## config.mk

```make
export PLATFORM = ihp-sg13g2
export DESIGN_NAME = bram_arbiter_flat
export DESIGN_NICKNAME = d
export VERILOG_FILES = /design/src/rtl/bram_arb_pkg.sv /design/src/rtl/bram_arb_if.sv /design/src/rtl/bram_arb_pick.sv /design/src/rtl/bram_arbiter.sv /design/src/flat_wrapper.sv
export SDC_FILE = /design/constraint.sdc
export NUM_CORES = 1
export LEC_CHECK = 0
export ABC_AREA = 1
export BUFFER_PORTS_ARGS = -buffer_cell sg13g2_buf_2
export CORE_ASPECT_RATIO = 0.8
export CORE_MARGIN = 20
export CORE_UTILIZATION = 29
export DETAILED_ROUTE_END_ITERATION = 8
export PLACE_DENSITY_LB_ADDON = 0.3
export SLEW_MARGIN = 0
export SYNTH_ARGS = -nofsm -noshare
export SYNTH_HDL_FRONTEND = slang
export SYNTH_SLANG_ARGS = --single-unit
export TNS_END_PERCENT = 5
```

## constraint.sdc

```tcl
create_clock -name clk -period 0.9 [get_ports clk]
set_input_delay 0 -clock clk [delete_from_list [all_inputs] [get_ports clk]]
set_output_delay 0 -clock clk [all_outputs]
set_load 0.02 [all_outputs]
```

## src/rtl/bram_arb_pkg.sv

```systemverilog
// Shared types and sizing for the block-RAM arbiter.
//   RAM_ADDR_WIDTH : word-address width of the RAM (8K words x 32b)
//   RAM_BUS_WIDTH  : RAM data width
//   BE_W           : byte-enable width
//   arb_state_t    : IDLE (may grant) / RESP (response cycle)
//   grant_t        : which port owns the current transaction
package bram_arb_pkg;

    localparam int unsigned RAM_ADDR_WIDTH = 13;
    localparam int unsigned RAM_BUS_WIDTH  = 32;
    localparam int unsigned BE_W           = RAM_BUS_WIDTH / 8;
    localparam int unsigned REQ_ADDR_W     = 32;

    typedef enum logic {IDLE, RESP} arb_state_t;
    typedef enum logic {GNT_I, GNT_D} grant_t;

endpackage

```

## src/rtl/bram_arb_if.sv

```systemverilog
// Core-side request/response bundle for the fetch (i_*) and data (d_*) ports.
//   master : the core (drives requests, receives ready/responses)
//   slave  : the arbiter
interface bram_arb_if;
    import bram_arb_pkg::*;

    logic                      i_req_valid;
    logic                      i_req_ready;
    logic [REQ_ADDR_W-1:0]     i_req_addr;
    logic                      i_rsp_valid;
    logic [RAM_BUS_WIDTH-1:0]  i_rsp_rdata;
    logic                      i_rsp_err;

    logic                      d_req_valid;
    logic                      d_req_ready;
    logic [BE_W-1:0]           d_req_we;
    logic [REQ_ADDR_W-1:0]     d_req_addr;
    logic [RAM_BUS_WIDTH-1:0]  d_req_wdata;
    logic                      d_rsp_valid;
    logic [RAM_BUS_WIDTH-1:0]  d_rsp_rdata;
    logic                      d_rsp_err;

    modport master (
        output i_req_valid, i_req_addr,
        input  i_req_ready, i_rsp_valid, i_rsp_rdata, i_rsp_err,
        output d_req_valid, d_req_we, d_req_addr, d_req_wdata,
        input  d_req_ready, d_rsp_valid, d_rsp_rdata, d_rsp_err
    );

    modport slave (
        input  i_req_valid, i_req_addr,
        output i_req_ready, i_rsp_valid, i_rsp_rdata, i_rsp_err,
        input  d_req_valid, d_req_we, d_req_addr, d_req_wdata,
        output d_req_ready, d_rsp_valid, d_rsp_rdata, d_rsp_err
    );

endinterface

```

## src/rtl/bram_arb_pick.sv

```systemverilog
// Combinational grant select between fetch and data ports.
//   en          : arbiter may grant this cycle (IDLE, out of reset)
//   i/d_valid   : pending requests
//   last_grant  : previous winner (only with BRAM_ARB_RR_EN)
//   gnt_i_c/d_c : one-hot-or-zero grant
// BRAM_ARB_RR_EN defined: round-robin on ties; undefined: data over fetch.
module bram_arb_pick
    import bram_arb_pkg::*;
(
    input  logic   en,
    input  logic   i_valid,
    input  logic   d_valid,
`ifdef BRAM_ARB_RR_EN
    input  grant_t last_grant,
`endif
    output logic   gnt_i_c,
    output logic   gnt_d_c
);

    always_comb begin
        gnt_i_c = 1'b0;
        gnt_d_c = 1'b0;
        if (en) begin
`ifdef BRAM_ARB_RR_EN
            // On a tie the port not served last wins.
            if (i_valid && d_valid) begin
                if (last_grant == GNT_I) gnt_d_c = 1'b1;
                else                     gnt_i_c = 1'b1;
            end else begin
                gnt_i_c = i_valid;
                gnt_d_c = d_valid;
            end
`else
            gnt_d_c = d_valid;
            gnt_i_c = i_valid && !d_valid;
`endif
        end
    end

endmodule

```

## src/rtl/bram_arbiter.sv

```systemverilog
// Shares one single-port block RAM between the OTTER fetch and data ports.
// One transaction at a time: grant cycle drives the RAM, next cycle returns
// the response. Out-of-range addresses are accepted but flagged with err.
//   clk, rst_n : clock, async active-low reset
//   bus        : fetch/data request-response bundle (slave side)
//   ram_*      : RAM control/data; ram_rdata is the RAM's registered output
// Optional macro: BRAM_ARB_RR_EN selects round-robin instead of fixed priority.
module bram_arbiter
    import bram_arb_pkg::*;
(
    input  logic                      clk,
    input  logic                      rst_n,
    bram_arb_if.slave                 bus,
    output logic                      ram_rd_n,
    output logic [BE_W-1:0]           ram_we,
    output logic [RAM_ADDR_WIDTH-1:0] ram_addr,
    output logic [RAM_BUS_WIDTH-1:0]  ram_wdata,
    input  logic [RAM_BUS_WIDTH-1:0]  ram_rdata
);

    localparam int unsigned HI_LSB = RAM_ADDR_WIDTH + 2;

    arb_state_t state;
    grant_t     gnt_q;
    logic       err_q;
    logic       wr_q;
`ifdef BRAM_ARB_RR_EN
    grant_t     last_grant;
`endif

    logic                   gnt_i_c, gnt_d_c, hs_c;
    logic [REQ_ADDR_W-1:0]  win_addr_c;
    logic                   win_err_c, ram_ok_c;
    logic                   unused_addr_bits;

    // Ready is forced low while reset is asserted.
    bram_arb_pick u_pick (
        .en         (state == IDLE && rst_n),
        .i_valid    (bus.i_req_valid),
        .d_valid    (bus.d_req_valid),
`ifdef BRAM_ARB_RR_EN
        .last_grant (last_grant),
`endif
        .gnt_i_c    (gnt_i_c),
        .gnt_d_c    (gnt_d_c)
    );

    assign bus.i_req_ready = gnt_i_c;
    assign bus.d_req_ready = gnt_d_c;
    assign hs_c            = gnt_i_c || gnt_d_c;

    // Winner's address and range check.
    assign win_addr_c       = gnt_d_c ? bus.d_req_addr : bus.i_req_addr;
    assign win_err_c        = |win_addr_c[REQ_ADDR_W-1:HI_LSB];
    assign ram_ok_c         = hs_c && !win_err_c;
    assign unused_addr_bits = ^win_addr_c[1:0];

    // RAM is driven only on a valid, in-range grant; the fetch port never writes.
    assign ram_addr  = ram_ok_c ? win_addr_c[HI_LSB-1:2] : '0;
    assign ram_we    = (ram_ok_c && gnt_d_c) ? bus.d_req_we : '0;
    assign ram_wdata = (ram_ok_c && gnt_d_c) ? bus.d_req_wdata : '0;
    assign ram_rd_n  = !(ram_ok_c && (gnt_i_c || bus.d_req_we == '0));

    // Arbiter state: latch grantee/err/write on handshake, respond for one cycle.
    always_ff @(posedge clk or negedge rst_n) begin
        if (!rst_n) begin
            state <= IDLE;
            gnt_q <= GNT_I;
            err_q <= 1'b0;
            wr_q  <= 1'b0;
`ifdef BRAM_ARB_RR_EN
            last_grant <= GNT_D;
`endif
        end else begin
            case (state)
                IDLE: begin
                    if (hs_c) begin
                        state <= RESP;
                        gnt_q <= gnt_d_c ? GNT_D : GNT_I;
                        err_q <= win_err_c;
                        wr_q  <= gnt_d_c && (bus.d_req_we != '0);
`ifdef BRAM_ARB_RR_EN
                        last_grant <= gnt_d_c ? GNT_D : GNT_I;
`endif
                    end
                end
                RESP:    state <= IDLE;
                default: state <= IDLE;
            endcase
        end
    end

    // Responses decode straight from registered state; data comes from the RAM's output register.
    assign bus.i_rsp_valid = (state == RESP) && (gnt_q == GNT_I);
    assign bus.d_rsp_valid = (state == RESP) && (gnt_q == GNT_D);
    assign bus.i_rsp_err   = bus.i_rsp_valid && err_q;
    assign bus.d_rsp_err   = bus.d_rsp_valid && err_q;
    assign bus.i_rsp_rdata = (bus.i_rsp_valid && !err_q) ? ram_rdata : '0;
    assign bus.d_rsp_rdata = (bus.d_rsp_valid && !err_q && !wr_q) ? ram_rdata : '0;

endmodule

```

## src/flat_wrapper.sv

```systemverilog
// flat-port wrapper written by rule: the top's interface ports become plain ports
module bram_arbiter_flat import bram_arb_pkg::*;
  (clk, rst_n, ram_rd_n, ram_we, ram_addr, ram_wdata, ram_rdata, bus_i_req_valid, bus_i_req_addr, bus_i_req_ready, bus_i_rsp_valid, bus_i_rsp_rdata, bus_i_rsp_err, bus_d_req_valid, bus_d_req_we, bus_d_req_addr, bus_d_req_wdata, bus_d_req_ready, bus_d_rsp_valid, bus_d_rsp_rdata, bus_d_rsp_err);
  bram_arb_if bus_i ();
  input  logic clk;
  input  logic rst_n;
  output logic ram_rd_n;
  output logic [BE_W-1:0] ram_we;
  output logic [RAM_ADDR_WIDTH-1:0] ram_addr;
  output logic [RAM_BUS_WIDTH-1:0] ram_wdata;
  input  logic [RAM_BUS_WIDTH-1:0] ram_rdata;
  input wire logic [$bits(bus_i.i_req_valid)-1:0] bus_i_req_valid;
  input wire logic [$bits(bus_i.i_req_addr)-1:0] bus_i_req_addr;
  output wire logic [$bits(bus_i.i_req_ready)-1:0] bus_i_req_ready;
  output wire logic [$bits(bus_i.i_rsp_valid)-1:0] bus_i_rsp_valid;
  output wire logic [$bits(bus_i.i_rsp_rdata)-1:0] bus_i_rsp_rdata;
  output wire logic [$bits(bus_i.i_rsp_err)-1:0] bus_i_rsp_err;
  input wire logic [$bits(bus_i.d_req_valid)-1:0] bus_d_req_valid;
  input wire logic [$bits(bus_i.d_req_we)-1:0] bus_d_req_we;
  input wire logic [$bits(bus_i.d_req_addr)-1:0] bus_d_req_addr;
  input wire logic [$bits(bus_i.d_req_wdata)-1:0] bus_d_req_wdata;
  output wire logic [$bits(bus_i.d_req_ready)-1:0] bus_d_req_ready;
  output wire logic [$bits(bus_i.d_rsp_valid)-1:0] bus_d_rsp_valid;
  output wire logic [$bits(bus_i.d_rsp_rdata)-1:0] bus_d_rsp_rdata;
  output wire logic [$bits(bus_i.d_rsp_err)-1:0] bus_d_rsp_err;
  assign bus_i.i_req_valid = bus_i_req_valid;
  assign bus_i.i_req_addr = bus_i_req_addr;
  assign bus_i_req_ready = bus_i.i_req_ready;
  assign bus_i_rsp_valid = bus_i.i_rsp_valid;
  assign bus_i_rsp_rdata = bus_i.i_rsp_rdata;
  assign bus_i_rsp_err = bus_i.i_rsp_err;
  assign bus_i.d_req_valid = bus_d_req_valid;
  assign bus_i.d_req_we = bus_d_req_we;
  assign bus_i.d_req_addr = bus_d_req_addr;
  assign bus_i.d_req_wdata = bus_d_req_wdata;
  assign bus_d_req_ready = bus_i.d_req_ready;
  assign bus_d_rsp_valid = bus_i.d_rsp_valid;
  assign bus_d_rsp_rdata = bus_i.d_rsp_rdata;
  assign bus_d_rsp_err = bus_i.d_rsp_err;
  bram_arbiter u_core (.clk(clk), .rst_n(rst_n), .bus(bus_i), .ram_rd_n(ram_rd_n), .ram_we(ram_we), .ram_addr(ram_addr), .ram_wdata(ram_wdata), .ram_rdata(ram_rdata));
endmodule
```

==> results of run 1 <==
[cell type report]
class | count | area, um2 | share of cell area
Clock buffer | 3 | 43.55 | 0.008584
Inverter | 41 | 228.6 | 0.04506
Multi-Input combinational cell | 179 | 1689 | 0.3330
Sequential cell | 4 | 197.8 | 0.03898
Timing Repair Buffer | 290 | 2914 | 0.5744
[where the power goes]
| part | switching (mW) | internal (mW) | total (mW) |
|---|---|---|---|
| clock | 0.0459 | 0.121 | 0.167 |
| combinational | 0.302 | 0.404 | 0.706 |
| sequential | 0.0110 | 0.274 | 0.285 |
| total | 0.359 | 0.799 | 1.16 |
[Yosys cell counts (all sizes together)]
cell type  number  area share
dfrbpq          4       0.091
nand2          13       0.045
mux2           13        0.11
a21o            1      0.0059
nand2b          3       0.013
nor2b          47        0.21
nor3            1      0.0042
inv            41        0.10
nand4           1      0.0050
nor2           91        0.31
o21ai           1      0.0042
buf            14       0.065
nand3           8       0.034
[per-stage QoR]
stage                     std cells  worst slack, ps
after floorplan                 238           -6.226
after global placement          506           -65.68
after detailed placement        507           -96.71
after CTS                       516           -213.2
after global routing            517           -329.8
final                           517           -243.7
[metal layers]
metal	GRT usage	up-vias	share of wire
Metal1	-	1256	-
Metal2	0.2307	961	0.48
Metal3	0.1821	38	0.50
Metal4	0	0	0.024
Metal5	0	-	0
[critical path: cells and delay by family (launching register included)]
kind                   cells  cell delay (ps)
buffers and inverters      3              230
DFF                        1              180
and+or+nand+nor            6              570
[registers in the layout (all words and copies together), names as in the netlist]
signal	cells
u_core.wr_q	1
u_core.err_q	1
u_core.state	1
u_core.gnt_q	1
[cells by family after synthesis]
family / after synthesis
buffers and inverters: 55
AO/OA/AOI/OAI: 2
flip-flops: 4
multiplexers: 13
AND/OR/NAND/NOR: 164
[worst max-delay path by stage]
| stage | startpoint | end | slack [ps] |
|---|---|---|---|
| 2_1_floorplan | u_core.state | ram_wdata[10] | -6 |
| 3_3_place_gp | u_core.state | ram_addr[1] | -70 |
| 3_5_place_dp | u_core.state | bus_d_rsp_rdata[6] | -100 |
| 4_1_cts | u_core.state | ram_addr[9] | -210 |
| 5_1_grt | u_core.state | ram_addr[11] | -330 |
| 6_report | u_core.state | ram_addr[11] | -240 |
[layout by cell type, fill, tap and decap left out, drive strengths merged]
cell | synthesis | routed
mux2 | 13 | 13
nor2 | 91 | 91
nand2 | 13 | 13
inv | 41 | 41
nor3 | 1 | 1
nand4 | 1 | 1
a21o | 1 | 1
nand3 | 8 | 8
o21ai | 1 | 1
nor2b | 47 | 47
nand2b | 3 | 3
buf | 14 | 293
dfrbpq | 4 | 4
[repair_timing]
| item | 4_1_cts | 5_1_grt |
|---|---|---|
| setup endpoints to repair | 111 | 117 |
| resized for setup | 38 | 25 |
| setup buffers | 6 | 1 |
| pin swaps | 3 | 3 |
==> qor.txt, run 1 <==
Status -> complete, but fails checks
Failing checks -> setup timing
Tap Count -> 0
Cell variety after synth -> 18
Critical path startpoint category -> flip-flop
Fillers -> 377
Xor/xnor share of the synthesized area -> 0
Cell Chain, Critical Path -> inv_2 -> nand3_1 -> nor2_1 -> nand3_1 -> nand2_2 -> nand2_2 -> buf_8 -> nor2b_2 -> buf_8
Min Tclk post-route -> 1144 ps
Skew final -> 1.131 ps
Largest net degree at the start of global routing -> 9
Peak per-stage delay on the critical path -> 180 ps
Fmax -> 874.4 MHz
Latest clock arrival within the worst-skew pair -> 150 ps
Antenna Cells -> 0
Root buffer cell -> buf_4
First-pass GRT wire length -> 17490 um
Die height -> 117.2 um
Critical path fanouts, max -> 8
Worst Setup Path Type -> flip-flop to output port
Hold wc startpoint -> bus_d_req_we[2]
Reg clk slew, reported paths -> 30 ps
Max-fanout violation count -> 0
Setup TNS Final -> -14480 ps
Final Hold Fails -> 0
Die area -> 16000 um2
Post-DR vias/cell -> 4.362
H-tree lvl count -> 1
Simple-Gate Fraction of Synth Area -> 0.6205
Post-synthesis compound-gate area fraction -> 0.01008
Placed Area -> 4587 um2
Core area -> 6895 um2
Max Slew Vio Count -> 0
WHS -> 152.7 ps
DIE WIDTH -> 136.5 um
Endpoints failing setup -> 106
Seq cells post-synth -> 4
Metal3 WL -> 6641 um
Total routed wirelength -> 13380 um
DP HPWL -> 11860 um
HP Class -> input port to flip-flop
Final Net Count -> 655
Overflow after GRT -> 0
I/O Pins -> 256
Hold-fix buffers, CTS -> 0
Synthesized net count -> 374
Starting Density -> 0.3134
Iter 0 DRT Violations -> 113
Syn Inst Count -> 238
Metal4 wire len -> 317 um
FF-to-FF setup slack -> -130 ps
Reg2reg end -> u_core.err_q
Max-cap violation count -> 0
Pwr per Cell Area -> 228.2 nW/um2
Netlist Area Pre-Place -> 2161 um2
# clock sinks -> 4
Num rows -> 19
Path depth of the worst reg2reg path -> 9
CP arrival -> 1140 ps
RSZ-0062 raised after global routing -> true
Slowest cell on the critical path -> dfrbpq_2
Wire length on Metal2 -> 6420 um
Hold Crit Depth -> 5
Clock Path Buffers -> 2
Final antenna-violating net count -> 0
Worst path required time -> 900 ps
Syn avg cell area -> 9.080 um2
Sequential fraction of the synthesis area -> 0.09068
IR drop worst, VDD -> 1775 uV
Residual DRC -> 0
Ys Warns -> 1
Design area -> 5073 um2
Slew of the pin with the lowest slew margin -> 143.5 ps
Quantity of I/O buffers inserted on ports -> 251
Overall routing resource usage -> 0.1022
Routability cong. -> 0.6785
Vias -> 2255
Fraction of layout cells with a size suffix above 1 -> 0.6151
Drt wl/cell -> 25.88 um
Crit share post-route -> 1.271
Initial antenna violation count -> 0
Crit end category -> output port
Number of global-route vias before repair -> 2243
TritonCTS buffer count -> 3
Power Total -> 1.158 mW
CTS tree -> built
Final worst slack -> -243.7 ps
Mux cell area share after synthesis -> 0.1092
Critical R2R Launch -> u_core.state
Worst hold path endpoint -> u_core.wr_q
Area Overhead vs Synth -> 134.8%
Largest family of logic cells by synthesized area -> simple AND/OR/NAND/NOR gates
DR pass1 iterations -> 4
Rel. slew slack -> 0.9428
LEAKAGE -> 161.5 nW
Finished Core Util -> 0.7358
No activity file was read; power rests on OpenSTA's default activity.
==> run 2: changes to the inputs <==
REMOVE_ABC_BUFFERS = 1   (was not set)
TNS_END_PERCENT = not set   (was 5)
==> run 2 against run 1 <==
The run still ends with setup timing unresolved. Sequential power hardly changed. Non-clock buffer count up 15. Global-route usage up 2.3 points. Sequential share of layout area decreased by 0.68 points. Sequential cell count did not move. Worst hold slack improved by 23 ps. Cell area increased by 20%. Total power is 15% higher. Via count rose by 23%. Critical endpoint is now ram_wdata[14]. Largest cell class unchanged.
==> qor.txt, run 2 (synthesis results as in run 1) <==
Crit end category -> output port
Max-fanout violation count -> 0
Area Overhead vs Synth -> 181.9%
Final worst slack -> -340.4 ps
First-pass GRT wire length -> 21150 um
FF-to-FF setup slack -> -110 ps
Most common cell after layout, fill and taps aside -> buf_2
Die height -> 117.2 um
TritonCTS buffer count -> 3
Residual DRC -> 0
Commonest cells after routing, fill and taps aside -> buf_2 (220), nor2_1 (49), buf_8 (44)
Starting Density -> 0.3134
Min Tclk post-route -> 1240 ps
Pwr per Cell Area -> 218.4 nW/um2
Pre-CTS WS -> -260.9 ps
Antenna Cells -> 0
Finished Core Util -> 0.8837
Post-DR vias/cell -> 5.209
Die area -> 16000 um2
DP HPWL -> 12680 um
RSZ-0062 raised after global routing -> true
Post-route insts no fill -> 532
Overflow after GRT -> 0
DIE WIDTH -> 136.5 um
Cell Chain, Critical Path -> inv_2 -> nand3_1 -> nor2_2 -> nand3_1 -> buf_4 -> buf_16 -> buf_16 -> nor2b_1 -> buf_2
Worst Setup Path Type -> flip-flop to output port
Reg2reg end -> u_core.err_q
Total routed wirelength -> 17620 um
WHS -> 175.8 ps
Area of the multi-input gates -> 1823 um2
Drt wl/cell -> 33.11 um
Critical path startpoint category -> flip-flop
# clock sinks -> 4
Status -> complete, but fails checks
Final Hold Fails -> 0
IR drop worst, VDD -> 2818 uV
Dpl cells -> 509
Skew final -> 2.694 ps
Fillers -> 196
Overall routing resource usage -> 0.1249
Final Net Count -> 670
I/O Pins -> 256
Number of global-route vias before repair -> 2549
Initial antenna violation count -> 0
Final antenna-violating net count -> 0
Endpoints failing setup -> 116
Quantity of I/O buffers inserted on ports -> 251
Crit share post-route -> 1.378
Fraction of layout cells with a size suffix above 1 -> 0.6786
Reg clk slew, reported paths -> 30 ps
Critical R2R Launch -> u_core.state
Failing checks -> setup timing
Iter 0 DRT Violations -> 200
Placed Area -> 4601 um2
Wire length on Metal2 -> 9582 um
Design area -> 6093 um2
Worst path required time -> 900 ps
Hold-fix buffers, CTS -> 0
Top cell family by delay on the critical path -> buffers and inverters
Critical path fanouts, max -> 7
Vias -> 2771
Largest net degree at the start of global routing -> 9
Buf+Inv Stages, Crit Path -> 5
Core area -> 6895 um2
Tap Count -> 0
Max-cap violation count -> 0
Slowest cell on the critical path -> dfrbpq_1
Reg area -> 196.0 um2
Peak per-stage delay on the critical path -> 180 ps
Root buffer cell -> buf_4
Metal3 WL -> 7183 um
Routability cong. -> 0.7280
Metal4 wire len -> 839 um
Slew of the pin with the lowest slew margin -> 172.3 ps
DR pass1 iterations -> 4
Latest clock arrival within the worst-skew pair -> 160 ps
Num rows -> 19
Max Slew Vio Count -> 0
HP Class -> input port to asynchronous set/reset pin
Rel. slew slack -> 0.9313
H-tree lvl count -> 1
Clock Path Buffers -> 2
CP arrival -> 1240 ps
Path depth of the worst reg2reg path -> 9
Fmax -> 806.2 MHz
CTS tree -> built
LEAKAGE -> 149.3 nW
-- run 2: cell count changes in the layout (fill, tap and decap cells not counted), sizes merged --
cell	delta
buf	+15
-- run 2: metrics by stage --
stage / power, mW / setup TNS [ps]
after floorplan: 0.5729 / -81810
after global placement: 0.9113 / -1781
after detailed placement: 0.9231 / -7896
after CTS: 1.227 / -14410
after global routing: 1.386 / -26190
final: 1.330 / -19260
-- run 2: metal layers --
layer,global-route usage,part of all wire,vias to the layer above
Metal1,-,-,1285
Metal4,0.0008586,0.048,2
Metal2,0.3128,0.54,1351
Metal3,0.1972,0.41,133
Metal5,0,0.00068,-
-- run 2: repair_timing --
action                                  CTS  global route
setup buffers                            22             7
resized for setup                       105            53
pin swaps                                 3             4
endpoints found under the setup margin  112           118
hold endpoints to repair                  0             0
-- run 2: how the worst max path moves through the flow --
stage	start	endpoint	slack [ps]	cells past startpoint
2_1_floorplan	u_core.state	ram_addr[0]	-1360	7
3_3_place_gp	u_core.state	ram_addr[12]	-80	8
3_5_place_dp	u_core.state	ram_wdata[29]	-260	9
4_1_cts	u_core.state	u_core.err_q	-240	14
5_1_grt	u_core.state	ram_wdata[14]	-390	9
6_report	u_core.state	ram_wdata[14]	-340	9
-- run 2: worst register-to-register path, delay by kind of cell, from the launching register on --
| kind | cells | stage delay, ps |
|---|---|---|
| simple gates | 5 | 390 |
| buf+inv | 4 | 310 |
| flops | 1 | 180 |
-- run 2: where the power goes --
| part | switching [mW] | internal (mW) |
|---|---|---|
| combinational | 0.370 | 0.494 |
| clock | 0.0592 | 0.121 |
| sequential | 0.0131 | 0.272 |
-- run 2: area by class of cell --
type                            count  area share
Clock buffer                        3    0.007147
Multi-Input combinational cell    179      0.2993
Inverter                           41     0.03752
Sequential cell                     4     0.03216
Timing Repair Buffer              305      0.6239
==> run 3: changes to the inputs <==
REMOVE_ABC_BUFFERS = not set   (was 1)
==> run 3 against run 2 <==
The run still ends with setup timing unresolved. Register-to-register slack improved by 70 ps. Worst setup slack gained 130 ps. Core utilization fell by 15 points. Total power decreased by 13%. Clock skew down 1.8 ps. Sequential share of layout area grew 0.70 points. First-iteration DRC count decreased by 62%. Cell count fell by 2.6%. Worst hold slack got worse by 16 ps. Critical path depth decreased by 1. Sequential power hardly changed.
==> qor.txt, run 3 (synthesis results as in run 1) <==
Critical path startpoint category -> flip-flop
FF-to-FF setup slack -> -40 ps
Drt wl/cell -> 24.57 um
Tap Count -> 0
LEAKAGE -> 165.0 nW
Area Overhead vs Synth -> 133.9%
Die area -> 16000 um2
Core area -> 6895 um2
Peak per-stage delay on the critical path -> 180 ps
Hold wc startpoint -> bus_d_req_we[2]
Wire length on Metal2 -> 6375 um
Fraction of layout cells with a size suffix above 1 -> 0.5888
Overall routing resource usage -> 0.1004
Routability cong. -> 0.6599
Most common cell after layout, fill and taps aside -> buf_2
Pre-CTS WS -> -95.01 ps
Finished Core Util -> 0.7332
Hold Crit Depth -> 5
Residual DRC -> 0
Fmax -> 897.2 MHz
Num rows -> 19
Final worst slack -> -214.6 ps
Iter 0 DRT Violations -> 77
Crit end category -> output port
Initial antenna violation count -> 0
Max-fanout violation count -> 0
Status -> complete, but fails checks
Placed Area -> 4589 um2
First-pass GRT wire length -> 17010 um
Metal3 WL -> 6165 um
Worst path required time -> 900 ps
Final Hold Fails -> 0
RSZ-0062 raised after global routing -> true
HP Class -> input port to flip-flop
Failing checks -> setup timing
Root buffer cell -> buf_4
Starting Density -> 0.3134
Reg clk slew, reported paths -> 30 ps
IR drop worst, VDD -> 1321 uV
Top cell family by delay on the critical path -> simple AND/OR/NAND/NOR gates
Critical R2R Launch -> u_core.state
CTS tree -> built
Total routed wirelength -> 12730 um
Number of global-route vias before repair -> 2214
Latest clock arrival within the worst-skew pair -> 160 ps
Max-cap violation count -> 0
CP arrival -> 1110 ps
# clock sinks -> 4
DR pass1 iterations -> 4
Clock Path Buffers -> 2
Design area -> 5055 um2
DIE WIDTH -> 136.5 um
Commonest cells after routing, fill and taps aside -> buf_2 (247), nor2_1 (81), inv_1 (39)
Rel. slew slack -> 0.9425
DP HPWL -> 11470 um
Max Slew Vio Count -> 0
Crit share post-route -> 1.238
Die height -> 117.2 um
Vias -> 2205
H-tree lvl count -> 1
Skew final -> 0.9230 ps
Slew of the pin with the lowest slew margin -> 144.2 ps
Top Metal Used -> Metal4
Min Tclk post-route -> 1115 ps
TritonCTS buffer count -> 3
Antenna Cells -> 0
Worst hold path endpoint -> u_core.wr_q
Post-DR vias/cell -> 4.257
Slowest cell on the critical path -> dfrbpq_2
Final Net Count -> 656
Quantity of I/O buffers inserted on ports -> 251
Final antenna-violating net count -> 0
Largest net degree at the start of global routing -> 9
I/O Pins -> 256
Overflow after GRT -> 0
Critical path fanouts, max -> 8
Pwr per Cell Area -> 228.1 nW/um2
Buf+Inv Stages, Crit Path -> 4
Worst Setup Path Type -> flip-flop to output port
Path depth of the worst reg2reg path -> 8
Reg2reg end -> u_core.err_q
Setup TNS Final -> -12870 ps
Metal4 wire len -> 184 um
Endpoints failing setup -> 111
Cell Chain, Critical Path -> inv_2 -> nand3_1 -> nor2_1 -> nand3_1 -> buf_4 -> buf_2 -> nor2b_1 -> buf_2
[run 3: cell count changes in the layout (fill, tap and decap cells not counted), sizes merged]
cell,before,now
buf,308,294
[run 3: power breakdown]
group          internal (mW)  switching (mW)  total, mW
Clock                  0.121          0.0526      0.174
Combinational          0.401           0.293      0.694
Sequential             0.274          0.0116      0.285
[run 3: layout make-up]
cell class,instances,area [um2]
timing repair buffer,291,2938
fill,364,1840
inverter,41,226.8
sequential,4,197.8
clock buffer,3,43.55
multi-input combinational,179,1649
[run 3: routing by layer]
layer | vias to the layer above | global-route usage
Metal1 | 1255 | -
Metal2 | 918 | 0.2341
Metal3 | 32 | 0.1729
Metal4 | 0 | 0
Metal5 | - | 0
[run 3: timing repair]
action / CTS / global route
setup buffers: 6 / 1
setup endpoints to repair: 112 / 116
hold buffers: 0 / 0
gates resized for setup: 32 / 23
pin swaps: 3 / 1
[run 3: worst register-to-register path, stage by stage, from the launching register on]
cell and delay, ps:
dfrbpq_2 180, inv_2 30, nand3_1 120, nor2_1 90, nand3_1 120, buf_4 130, buf_1 70, nand3_1 50
nand2_1 40
[run 3: worst max path at each step]
stage          depth (start not counted)  slack [ps]       endpoint    startpoint
2_1_floorplan                          8          -6  ram_wdata[10]  u_core.state
3_3_place_gp                           8         -50  ram_wdata[27]  u_core.state
3_5_place_dp                           7        -100    ram_addr[5]  u_core.state
4_1_cts                                9        -220    ram_addr[4]  u_core.state
5_1_grt                                9        -310   ram_addr[11]  u_core.state
6_report                               8        -210   ram_wdata[1]  u_core.state
[run 3: metrics by stage]
step	hold slack, ps	std cells	total power, mW
final	159.9	518	1.153
after global routing	174.7	518	1.219
after CTS	156.3	517	1.127
after detailed placement	208.3	509	0.9206
after global placement	208.1	509	0.9080
after floorplan	63.08	238	0.5809
